--- src/rtl/mem_port_arbiter.sv ---
// Round-robin arbiter sharing one memory command port between N_REQ requesters.
// Registered outputs throughout; a watchdog turns a stuck WAIT into an error ack.
module mem_port_arbiter #(
  parameter int N_REQ   = 2,
  parameter int AW      = 32,
  parameter int DW      = 32,
  parameter int TIMEOUT = 255
) (
  input  logic                CLK,
  input  logic                RST_N,
  input  logic [N_REQ-1:0]    req,
  input  logic [N_REQ-1:0]    req_we,
  input  logic [N_REQ*AW-1:0] req_addr,
  input  logic [N_REQ*DW-1:0] req_wdata,
  output logic [N_REQ-1:0]    ack,
  output logic [DW-1:0]       rdata,
  output logic                err,
  output logic                mem_start,
  output logic                mem_we,
  output logic [AW-1:0]       mem_addr,
  output logic [DW-1:0]       mem_wdata,
  input  logic [DW-1:0]       mem_rdata,
  input  logic                mem_done,
  output logic                busy
);

  localparam int GW = (N_REQ > 1) ? $clog2(N_REQ) : 1;
  localparam int CW = (TIMEOUT > 0) ? $clog2(TIMEOUT + 1) : 1;
  localparam logic [CW-1:0] CLAST =
    CW'((TIMEOUT > 0) ? TIMEOUT - 1 : 0);

  typedef enum logic [1:0] {
    IDLE,
    ISSUE,
    WAIT,
    RESP
  } state_t;

  state_t            state_q, state_d;
  logic [GW-1:0]     last_q, last_d;
  logic [GW-1:0]     grant_q, grant_d;
  logic [CW-1:0]     cnt_q, cnt_d;
  logic [GW-1:0]     win, cand;
  logic              found;
  logic              timeout;

  logic [N_REQ-1:0]  ack_d;
  logic [DW-1:0]     rdata_d;
  logic              err_d;
  logic              mem_start_d;
  logic              mem_we_d;
  logic [AW-1:0]     mem_addr_d;
  logic [DW-1:0]     mem_wdata_d;
  logic              busy_d;

  // Scan upward from the slot after the last winner, wrapping once.
  always_comb begin
    found = 1'b0;
    win   = last_q;
    cand  = '0;
    for (int k = 1; k <= N_REQ; k++) begin
      cand = GW'((int'(last_q) + k) % N_REQ);
      if (!found && req[cand]) begin
        found = 1'b1;
        win   = cand;
      end
    end
  end

  assign timeout = (TIMEOUT != 0) && (state_q == WAIT) &&
                   !mem_done && (cnt_q == CLAST);

  always_ff @(posedge CLK or negedge RST_N) begin
    if (!RST_N) begin
      state_q   <= IDLE;
      last_q    <= GW'(N_REQ - 1);
      grant_q   <= '0;
      cnt_q     <= '0;
      ack       <= '0;
      rdata     <= '0;
      err       <= 1'b0;
      mem_start <= 1'b0;
      mem_we    <= 1'b0;
      mem_addr  <= '0;
      mem_wdata <= '0;
      busy      <= 1'b0;
    end else begin
      state_q   <= state_d;
      last_q    <= last_d;
      grant_q   <= grant_d;
      cnt_q     <= cnt_d;
      ack       <= ack_d;
      rdata     <= rdata_d;
      err       <= err_d;
      mem_start <= mem_start_d;
      mem_we    <= mem_we_d;
      mem_addr  <= mem_addr_d;
      mem_wdata <= mem_wdata_d;
      busy      <= busy_d;
    end
  end

  always_comb begin
    state_d = state_q;
    unique case (state_q)
      IDLE:    if (found) state_d = ISSUE;
      ISSUE:   state_d = WAIT;
      WAIT:    if (mem_done || timeout) state_d = RESP;
      RESP:    state_d = IDLE;
      default: state_d = IDLE;
    endcase
  end

  always_comb begin
    last_d      = last_q;
    grant_d     = grant_q;
    cnt_d       = cnt_q;
    ack_d       = '0;
    rdata_d     = rdata;
    err_d       = 1'b0;
    mem_start_d = 1'b0;
    mem_we_d    = mem_we;
    mem_addr_d  = mem_addr;
    mem_wdata_d = mem_wdata;
    busy_d      = (state_d != IDLE);
    unique case (1'b1)
      (state_q == IDLE): begin
        if (found) begin
          last_d      = win;
          grant_d     = win;
          mem_start_d = 1'b1;
          mem_we_d    = req_we[win];
          mem_addr_d  = req_addr[win*AW +: AW];
          mem_wdata_d = req_wdata[win*DW +: DW];
        end
      end
      (state_q == ISSUE): cnt_d = '0;
      (state_q == WAIT): begin
        if (mem_done) begin
          rdata_d = mem_rdata;
        end else if (timeout) begin
          rdata_d = '0;
          err_d   = 1'b1;
        end else if (cnt_q != {CW{1'b1}}) begin
          cnt_d = cnt_q + 1'b1;
        end
      end
      default: ;
    endcase
    if (state_d == RESP) ack_d[grant_q] = 1'b1;
  end

endmodule

--- config.mk ---
export PLATFORM = asap7
export DESIGN_NAME = mem_port_arbiter
export DESIGN_NICKNAME = d
export VERILOG_FILES = /design/src/rtl/mem_port_arbiter.sv
export SDC_FILE = /design/constraint.sdc
export NUM_CORES = 1
export LEC_CHECK = 0
export BUFFER_PORTS_ARGS = -buffer_cell BUFx4_ASAP7_75t_R
export CAP_MARGIN = 20
export CORE_MARGIN = 0.5
export CORE_UTILIZATION = 34
export CORNER = WC
export DETAILED_ROUTE_END_ITERATION = 12
export GPL_TIMING_DRIVEN = 0
export PLACE_DENSITY = 0.57
export RECOVER_POWER = 50
export SLEW_MARGIN = 20
export SYNTH_ARGS = -nofsm -noshare
export SYNTH_HDL_FRONTEND = slang
export SYNTH_SLANG_ARGS = --single-unit
--- constraint.sdc ---
# times in ps, capacitances in fF
create_clock -name CLK -period 440 [get_ports CLK]
set_input_delay 88 -clock CLK [delete_from_list [all_inputs] [get_ports CLK]]
set_output_delay 88 -clock CLK [all_outputs]
set_load 5 [all_outputs]
==> flow_metrics.py, run 1 <==
metrics = {
    "layout": {
        "fin_area_sq_um": 129.2,
        "n_fill_cell": 1470,
        "diodes": 0,
        "area_growth_pct": 47.01,
        "fin_cells": 1192,
        "nNetsFinal": 1228,
        "drive_gt1_share_pct": 42.74,
    },
    "grt": {
        "overflow": 0,
        "grt_pass1_wl_microns": 3467,
        "grt_max_degree": 56,
        "grtUsageTotal_pct": 9.481,
        "grt_pass1_vias": 6999,
    },
    "outcome": {
        "status": "finished, violations left",
        "violations": "slew limit",
    },
    "timing": {
        "tightest_slew_ps": 377.8,
        "min_period_over_period_pct": 96.84,
        "hold_slack_ps": 20.94,
        "fmax_mhz": 2347,
        "relSlewSlack_pct": -18.06,
        "finClkSkew_ps": 6.940,
        "setup_violations": 0,
        "drv_slew": 108,
        "layout_min_cycle_time_ps": 426.1,
        "finalHoldViolCount": 0,
        "finalSetupTns_ps": 0,
        "rsz0062_at_grt": "true",
    },
    "floorplan": {
        "start_util_pct": 34.51,
        "die-area_sq_um": 291.6,
        "die_y_microns": 17.08,
        "num_rows": 59,
        "die_x_microns": 17.08,
        "core_area_sq_um": 254.6,
        "io_pins": 269,
    },
    "critical_path": {
        "cp_max_fo": 10,
        "ff2ff_setup_slack_ps": 14,
        "r2r_end": "rdata[1]",
        "required_ps": 554,
        "setup.worst_path.start": "cnt_q[5]",
        "worstPathArrival_ps": 540,
        "r2r_start": "cnt_q[5]",
        "critical_path.endpoint": "rdata[1]",
        "worstSetupPathType": "reg -> reg",
        "worstSetupStartpointType": "flop",
        "cp-end-kind": "flop",
        "r2r_cells": 6,
    },
    "drt": {
        "wire_per_inst_microns": 1.877,
        "vias": 7213,
        "vias_per_cell": 6.051,
        "drt_first_iter_violations": 115,
        "drc": 0,
        "dr.pass1.iters": 3,
        "wirelength_microns": 2237,
        "ant_nets": 0,
    },
    "clocking": {
        "clk_pin_slew_ps": 22,
        "cts_buffers": 17,
        "clock_latency_ps": 122,
        "cts.sinks": 114,
        "ctsRootBufferMaster": "BUFx4",
        "cts_tree": "built",
        "cts_buffer_depth": 2,
        "cts_max_level": 4,
    },
    "logic_synthesis": {
        "ys_ff_latch": 114,
        "ys.flop_type": "DFFASRHQNx1",
        "yosys_warnings": 1,
        "ys_types": 29,
        "syn_area_sq_um": 87.86,
        "syn_avg_cell_area_sq_um": 0.1339,
        "ys_seq_area_share_pct": 49.19,
        "async_reset_ff_share_pct": 100.0,
        "synthCells": 656,
    },
    "place": {
        "io_buffer_count": 268,
        "gp_congestion": 0.5494,
        "post-dp-hpwl_microns": 1705,
        "placed_area_sq_um": 124.5,
        "dp.cells": 1157,
    },
    "power_and_ir_drop": {
        "powerDensity_nw_per_um2": 13240,
        "ir_drop_mv": 5.259,
        "p_total_mw": 1.710,
        "cellLeakagePower_nw": 1347,
    },
    "worst_hold_path": {
        "hold_class": "in -> async",
    },
    "run": {
        "max_cap_viol_count": 0,
    },
}
timing repair:
action,4_1_cts,5_1_grt
hold endpoints to repair,8,0
setup buffers,0,1
gates resized for setup,1,2
hold buffers,2,0
endpoints found under the setup margin,57,43
layout by cell type, fill, tap and decap left out, types with 6 or more instances in the layout:
cell and n:
BUFx4 269, INVx1 113, OA21x2 66, DFFASRHQNx1 114, BUFx3 23, BUFx2 51
AO32x1 26, OR3x1 6, AND3x1 75, NOR2x1 6, BUFx10 18, TIEHIx1 114
AO21x1 75, NAND2x1 69
power by group:
part | total, mW | switching, mW | internal, mW
combinational | 0.962 | 0.490 | 0.470
sequential | 0.473 | 0.0665 | 0.406
clock | 0.275 | 0.116 | 0.159
total | 1.71 | 0.673 | 1.04
layer usage:
layer	part of all wire [%]	wire (microns)	GRT usage [%]	vias up
M7	0	0	0	-
M6	0	0	0	0
M5	5.6	126	3.499	0
M4	12	263	5.109	154
M3	45	996	17.28	430
M2	38	850	21.22	3805
M1	-	-	-	2824
critical path: stages, from the launching register on:
cell and delay (ps):
DFFASRHQNx1 116, OR4x2 91, NOR3x1 35, OAI21x1 48
BUFx6f 50, AO32x1 48, BUFx3 28
through the flow:
stage	utilization [%]	setup slack [ps]
5_1_grt	50.73	-0.02265
6_report	50.73	13.92
3_5_place_dp	48.91	-2.378
3_3_place_gp	48.54	-4.680
4_1_cts	51.00	6.093
2_1_floorplan	-	51.27
cells in the mapped netlist (6+ instances only):
cell,number,share of area (%)
AO21x1,75,7.5
OR3x1,6,0.60
OA21x2,66,7.7
AO32x1,26,3.5
AND3x1,75,7.5
NOR2x1,6,0.60
BUFx3,22,2.2
DFFASRHQNx1,114,49
INVx1,113,5.6
NAND2x1,69,6.9
BUFx2,48,4.0
registers in the layout, indices dropped and copies added, names as in the netlist:
register   flops
mem_start      1
mem_we         1
last_q         1
state_q        2
grant_q        1
err            1
mem_addr      32
mem_wdata     32
cnt_q          8
rdata         32
ack            2
busy           1
cell families (layout without fill, tap and decap cells):
| group | after synthesis | in the layout | share of synthesized area, % |
|---|---|---|---|
| AO/OA/AOI/OAI | 181 | 181 | 20.68 |
| buffers and inverters | 186 | 491 | 12.30 |
| flip-flops | 114 | 114 | 49.19 |
| other | 1 | 114 | 0.04978 |
| AND/OR/NAND/NOR | 174 | 174 | 17.79 |
worst min path at each step:
stage,from,cells after the start,slack (ps),to
2_1_floorplan,RST_N,0,45,last_q
3_3_place_gp,cnt_q[7],1,86,cnt_q[7]
3_5_place_dp,cnt_q[7],1,85,cnt_q[7]
4_1_cts,RST_N,3,21,mem_wdata[6]
5_1_grt,RST_N,3,17,mem_wdata[7]
6_report,RST_N,3,21,mem_wdata[7]
cell type report:
type	instances	area (sq um)	share of cell area (%)
Clock inverter	12	1.196	0.9256
Buffer	73	5.919	4.583
Tap cell	118	3.441	2.664
Timing Repair Buffer	273	27.72	21.46
Tie cell	114	4.986	3.860
Clock buffer	20	3.951	3.059
Multi-Input combinational cell	355	33.80	26.17
Sequential cell	114	43.22	33.46
Inverter	113	4.943	3.827
Power figures use the tool's default switching activity.
==> inputs of run 2 (changes only) <==
--- a/config.mk
+++ b/config.mk
@@ -12,9 +12,10 @@
 export CORNER = WC
 export DETAILED_ROUTE_END_ITERATION = 12
 export GPL_TIMING_DRIVEN = 0
+export MAX_ROUTING_LAYER = M5
 export PLACE_DENSITY = 0.57
 export RECOVER_POWER = 50
-export SLEW_MARGIN = 20
+export SLEW_MARGIN = 0
 export SYNTH_ARGS = -nofsm -noshare
 export SYNTH_HDL_FRONTEND = slang
 export SYNTH_SLANG_ARGS = --single-unit
==> flow_metrics.py, run 2 (same netlist as run 1, synthesis figures left out) <==
metrics = {
    "place": {
        "dp.cells": 1157,
        "placed_area_sq_um": 124.5,
        "post-dp-hpwl_microns": 1709,
        "gp_congestion": 0.5782,
        "io_buffer_count": 268,
        "pre_cts_ws_ps": -5.947,
    },
    "drt": {
        "highest_layer": "M5",
        "wirelength_microns": 2244,
        "wl_m2_microns": 854,
        "drc": 0,
        "vias_per_cell": 6.041,
        "wl_m4_microns": 250,
        "wl_m3_microns": 1017,
        "wire_per_inst_microns": 1.883,
        "drt_first_iter_violations": 147,
        "vias": 7201,
        "ant_nets": 0,
        "dr.pass1.iters": 4,
    },
    "grt": {
        "overflow": 0,
        "grt_pass1_vias": 7031,
        "grt_max_degree": 47,
        "grt_pass1_wl_microns": 3469,
        "grtUsageTotal_pct": 12.38,
    },
    "critical_path": {
        "cp_num_buf_inv": 2,
        "worstSetupPathType": "reg -> reg",
        "required_ps": 553,
        "setup.worst_path.start": "cnt_q[5]",
        "cp-end-kind": "flop",
        "cp_max_fo": 10,
        "worstSetupStartpointType": "flop",
        "cp_slowest_cell": "DFFASRHQNx1",
        "r2r_start": "cnt_q[5]",
        "worstPathArrival_ps": 540,
        "path_delay_family": "simple AND/OR/NAND/NOR gates",
        "cp_slowest_stage_delay_ps": 116,
        "crit_path_cell_trace": "OR4x2 -> NOR3x1 -> OAI21x1 -> BUFx6f -> AO32x1 -> BUFx3",
    },
    "layout": {
        "fin_area_sq_um": 129.1,
        "nNetsFinal": 1228,
        "diodes": 0,
        "fin_util_pct": 50.69,
        "largestRegisters": "mem_addr: 32 flops, mem_wdata: 32 flops, rdata: 32 flops",
        "n_fill_cell": 1472,
        "final_common_cell": "BUFx4",
        "drive_gt1_share_pct": 42.74,
        "fin_cells": 1192,
        "final_cell_mix": "BUFx4, DFFASRHQNx1, TIEHIx1, INVx1",
        "area_growth_pct": 46.90,
    },
    "timing": {
        "hold_slack_ps": 26.24,
        "finalHoldViolCount": 0,
        "rsz0062_at_grt": "false",
        "min_period_over_period_pct": 96.94,
        "relSlewSlack_pct": 1.289,
        "tightest_slew_ps": 315.9,
        "layout_min_cycle_time_ps": 426.5,
        "setup_violations": 0,
        "drv_slew": 0,
        "worst_slack_ps": 13.48,
        "fmax_mhz": 2345,
        "finClkSkew_ps": 7.297,
        "finalSetupTns_ps": 0,
    },
    "floorplan": {
        "start_util_pct": 34.51,
        "die_y_microns": 17.08,
        "num_rows": 59,
        "io_pins": 269,
        "die-area_sq_um": 291.6,
        "die_x_microns": 17.08,
        "core_area_sq_um": 254.6,
    },
    "clocking": {
        "cts_buffer_depth": 2,
        "ctsRootBufferMaster": "BUFx4",
        "cts_max_level": 4,
        "cts_buffers": 17,
        "clock_latency_ps": 122,
        "clk_pin_slew_ps": 22,
        "cts.sinks": 114,
        "cts_tree": "built",
    },
    "power_and_ir_drop": {
        "powerDensity_nw_per_um2": 13240,
        "cellLeakagePower_nw": 1345,
        "p_total_mw": 1.708,
        "ir_drop_mv": 5.354,
    },
    "run": {
        "max_cap_viol_count": 0,
    },
    "outcome": {
        "status": "finished, final reports clean",
    },
    "worst_hold_path": {
        "hold_path_startpoint": "mem_rdata[12]",
        "hold_class": "in -> reg",
    },
}
## run 2: cell count changes in the layout (fill, tap and decap cells not counted)
cell	change
AND2x4	-1
AND2x2	+1
BUFx3	-1
BUFx2	+2
BUFx4	-1
## run 2: final timing paths
path,end,slack (ps),cells past startpoint
worst max-delay path,rdata[1],13,6
worst min-delay path,rdata[12],26,3
worst max register to register,rdata[1],13,6
worst min register to register,cnt_q[7],85,1
max in group asynchronous,last_q,223,3
min in group asynchronous,mem_wdata[7],50,3
## run 2: layer usage
layer,up-vias,global-route usage (%)
M7,-,-
M6,0,-
M5,0,3.330
M4,148,4.931
M3,419,17.66
M2,3810,21.27
M1,2824,-
## run 2: layout make-up
cell class | instances | area [sq um] | share of cell area [%]
plain buffers | 73 | 5.905 | 4.575
clock buffers | 20 | 3.951 | 3.061
clock inverters | 12 | 1.196 | 0.9263
inverters | 113 | 4.943 | 3.830
multi-input cells | 355 | 33.74 | 26.14
flip-flops and latches | 114 | 43.22 | 33.48
well taps | 118 | 3.441 | 2.666
tie cells | 114 | 4.986 | 3.864
repair buffers | 273 | 27.69 | 21.45
## run 2: timing repair
action,CTS,global route
hold buffers,2,0
endpoints found under the hold margin,26,0
resized for setup,1,1
setup endpoints to repair,57,56
setup buffers,0,1
## run 2: power by group
part	internal (mW)	leakage [nW]	switching, mW	total (mW)
logic	0.469	964	0.491	0.961
clock network	0.159	102	0.116	0.275
registers	0.406	279	0.0664	0.473
## run 2: worst min-delay path, stage by stage
cell and delay (ps):
BUFx4 34, AND3x1 23, AO21x1 26
==> inputs of run 3 (changes only) <==
==> constraint.sdc (replaced) <==
# times in ps, capacitances in fF
create_clock -name CLK -period 460 [get_ports CLK]
set_input_delay 92 -clock CLK [delete_from_list [all_inputs] [get_ports CLK]]
set_output_delay 92 -clock CLK [all_outputs]
set_load 5 [all_outputs]
==> flow_metrics.py, run 3 (same netlist as run 1, synthesis figures left out) <==
metrics = {
    "floorplan": {
        "die-area_sq_um": 291.6,
        "core_area_sq_um": 254.6,
        "die_x_microns": 17.08,
        "io_pins": 269,
        "num_rows": 59,
        "start_util_pct": 34.51,
        "die_y_microns": 17.08,
    },
    "clocking": {
        "cts_buffers": 17,
        "clock_latency_ps": 122,
        "cts_tree": "built",
        "cts_max_level": 4,
        "post-cts-setup-buffers": 0,
        "cts_buffer_depth": 2,
        "ctsRootBufferMaster": "BUFx4",
        "cts.sinks": 114,
        "clk_pin_slew_ps": 22,
    },
    "layout": {
        "final_cell_mix": "BUFx4, DFFASRHQNx1, TIEHIx1, INVx1",
        "fin_cells": 1192,
        "diodes": 0,
        "n_fill_cell": 1472,
        "drive_gt1_share_pct": 42.74,
        "fin_area_sq_um": 129.0,
        "final_common_cell": "BUFx4",
        "nNetsFinal": 1228,
        "largestRegisters": "mem_addr: 32 flops, mem_wdata: 32 flops, rdata: 32 flops",
        "area_growth_pct": 46.86,
    },
    "critical_path": {
        "cp_num_buf_inv": 2,
        "ff2ff_setup_slack_ps": 26,
        "worstPathArrival_ps": 523,
        "cp-end-kind": "flop",
        "crit_path_cell_trace": "AND2x2 -> OAI21x1 -> BUFx3 -> BUFx2 -> OA21x2",
        "required_ps": 549,
        "worstSetupPathType": "reg -> reg",
        "cp_slowest_cell": "DFFASRHQNx1",
        "cp_slowest_stage_delay_ps": 125,
        "worstSetupStartpointType": "flop",
        "cp_max_fo": 10,
        "path_delay_family": "buffers and inverters",
    },
    "drt": {
        "wirelength_microns": 2237,
        "vias_per_cell": 6.036,
        "wire_per_inst_microns": 1.877,
        "drt_first_iter_violations": 154,
        "vias": 7195,
        "ant_nets": 0,
        "drc": 0,
        "dr.pass1.iters": 4,
    },
    "power_and_ir_drop": {
        "switchingPower_mw": 0.6428,
        "cellLeakagePower_nw": 1344,
        "ir_drop_mv": 5.120,
        "seq_power_share_pct": 27.7,
        "power.share.switching_pct": 39.38,
        "internal-power_mw": 0.9881,
        "powerDensity_nw_per_um2": 12650,
        "p_clk_share_pct": 16.1,
        "combinationalPowerShare_pct": 56.2,
    },
    "place": {
        "placed_area_sq_um": 124.5,
        "io_buffer_count": 268,
        "gp_congestion": 0.5782,
        "post-dp-hpwl_microns": 1709,
        "dp.cells": 1157,
    },
    "timing": {
        "tightest_slew_ps": 315.7,
        "drv_slew": 0,
        "finalHoldViolCount": 0,
        "relSlewSlack_pct": 1.344,
        "hold_slack_ps": 30.04,
        "layout_min_cycle_time_ps": 433.6,
        "min_period_over_period_pct": 94.26,
        "finalSetupTns_ps": 0,
        "rsz0062_at_grt": "false",
        "setup_violations": 0,
        "fmax_mhz": 2306,
        "finClkSkew_ps": 7.447,
    },
    "run": {
        "max_cap_viol_count": 0,
    },
    "grt": {
        "grtUsageTotal_pct": 12.36,
        "grt_pass1_vias": 7045,
        "grt_pass1_wl_microns": 3465,
        "overflow": 0,
        "grt_max_degree": 47,
    },
    "outcome": {
        "status": "finished, final reports clean",
    },
    "worst_hold_path": {
        "hold_class": "in -> reg",
    },
}
## run 3: path summary, 6_finish.rpt
| path | start | to | cells past startpoint |
|---|---|---|---|
| max in group asynchronous | RST_N | last_q | 4 |
| worst min register to register | cnt_q[7] | cnt_q[7] | 1 |
| worst min-delay path | mem_rdata[12] | rdata[12] | 3 |
| worst max-delay path | state_q[1] | mem_addr[29] | 5 |
| min in group asynchronous | RST_N | rdata[28] | 3 |
| worst max register to register | state_q[1] | mem_addr[29] | 5 |
## run 3: layout make-up
| type | instances | area, sq um | share of cell area [%] |
|---|---|---|---|
| buffer | 73 | 5.876 | 4.554 |
| tie | 114 | 4.986 | 3.864 |
| inverter | 113 | 4.943 | 3.831 |
| clock buffer | 20 | 3.951 | 3.062 |
| sequential | 114 | 43.22 | 33.49 |
| timing repair buffer | 273 | 27.69 | 21.46 |
| clock inverter | 12 | 1.196 | 0.9266 |
| tap | 118 | 3.441 | 2.667 |
| multi-input combinational | 355 | 33.74 | 26.15 |
## run 3: metal layers
layer / track usage, % / part of all wire [%] / vias to the layer above / wire length, microns
M1: - / - / 2824 / -
M2: 21.26 / 38 / 3794 / 841
M3: 17.61 / 46 / 429 / 1018
M4: 4.931 / 11 / 148 / 255
M5: 3.330 / 5.4 / 0 / 121
M6: - / 0 / 0 / 0
M7: - / 0 / - / 0
## run 3: what timing repair did
item / CTS / global route
resized for setup: 0 / 1
endpoints found under the setup margin: 0 / 54
endpoints found under the hold margin: 26 / 0
hold buffers: 3 / 0
## run 3: tightest hold or removal path: stages
cell,delay [ps]
BUFx4,34
AND3x1,23
AO21x1,26
## run 3: metrics by stage
| step | power (mW) | util [%] | setup WS [ps] |
|---|---|---|---|
| final | 1.632 | 50.68 | 26.40 |
| after global routing | 1.694 | 50.68 | 11.78 |
| after CTS | 1.650 | 51.00 | 4.563 |
| after detailed placement | 1.385 | 48.89 | 14.05 |
| after global placement | 1.381 | 48.54 | 15.27 |
| after floorplan | 1.103 | - | 71.27 |
## run 3: power by group through the flow
stage | Sequential [mW] | Combinational, mW | Clock, mW
after global routing | 0.459 | 0.960 | 0.275
after floorplan | 0.448 | 0.655 | 0
after detailed placement | 0.456 | 0.928 | 0
after CTS | 0.453 | 0.930 | 0.267
after global placement | 0.457 | 0.924 | 0
final | 0.452 | 0.917 | 0.263
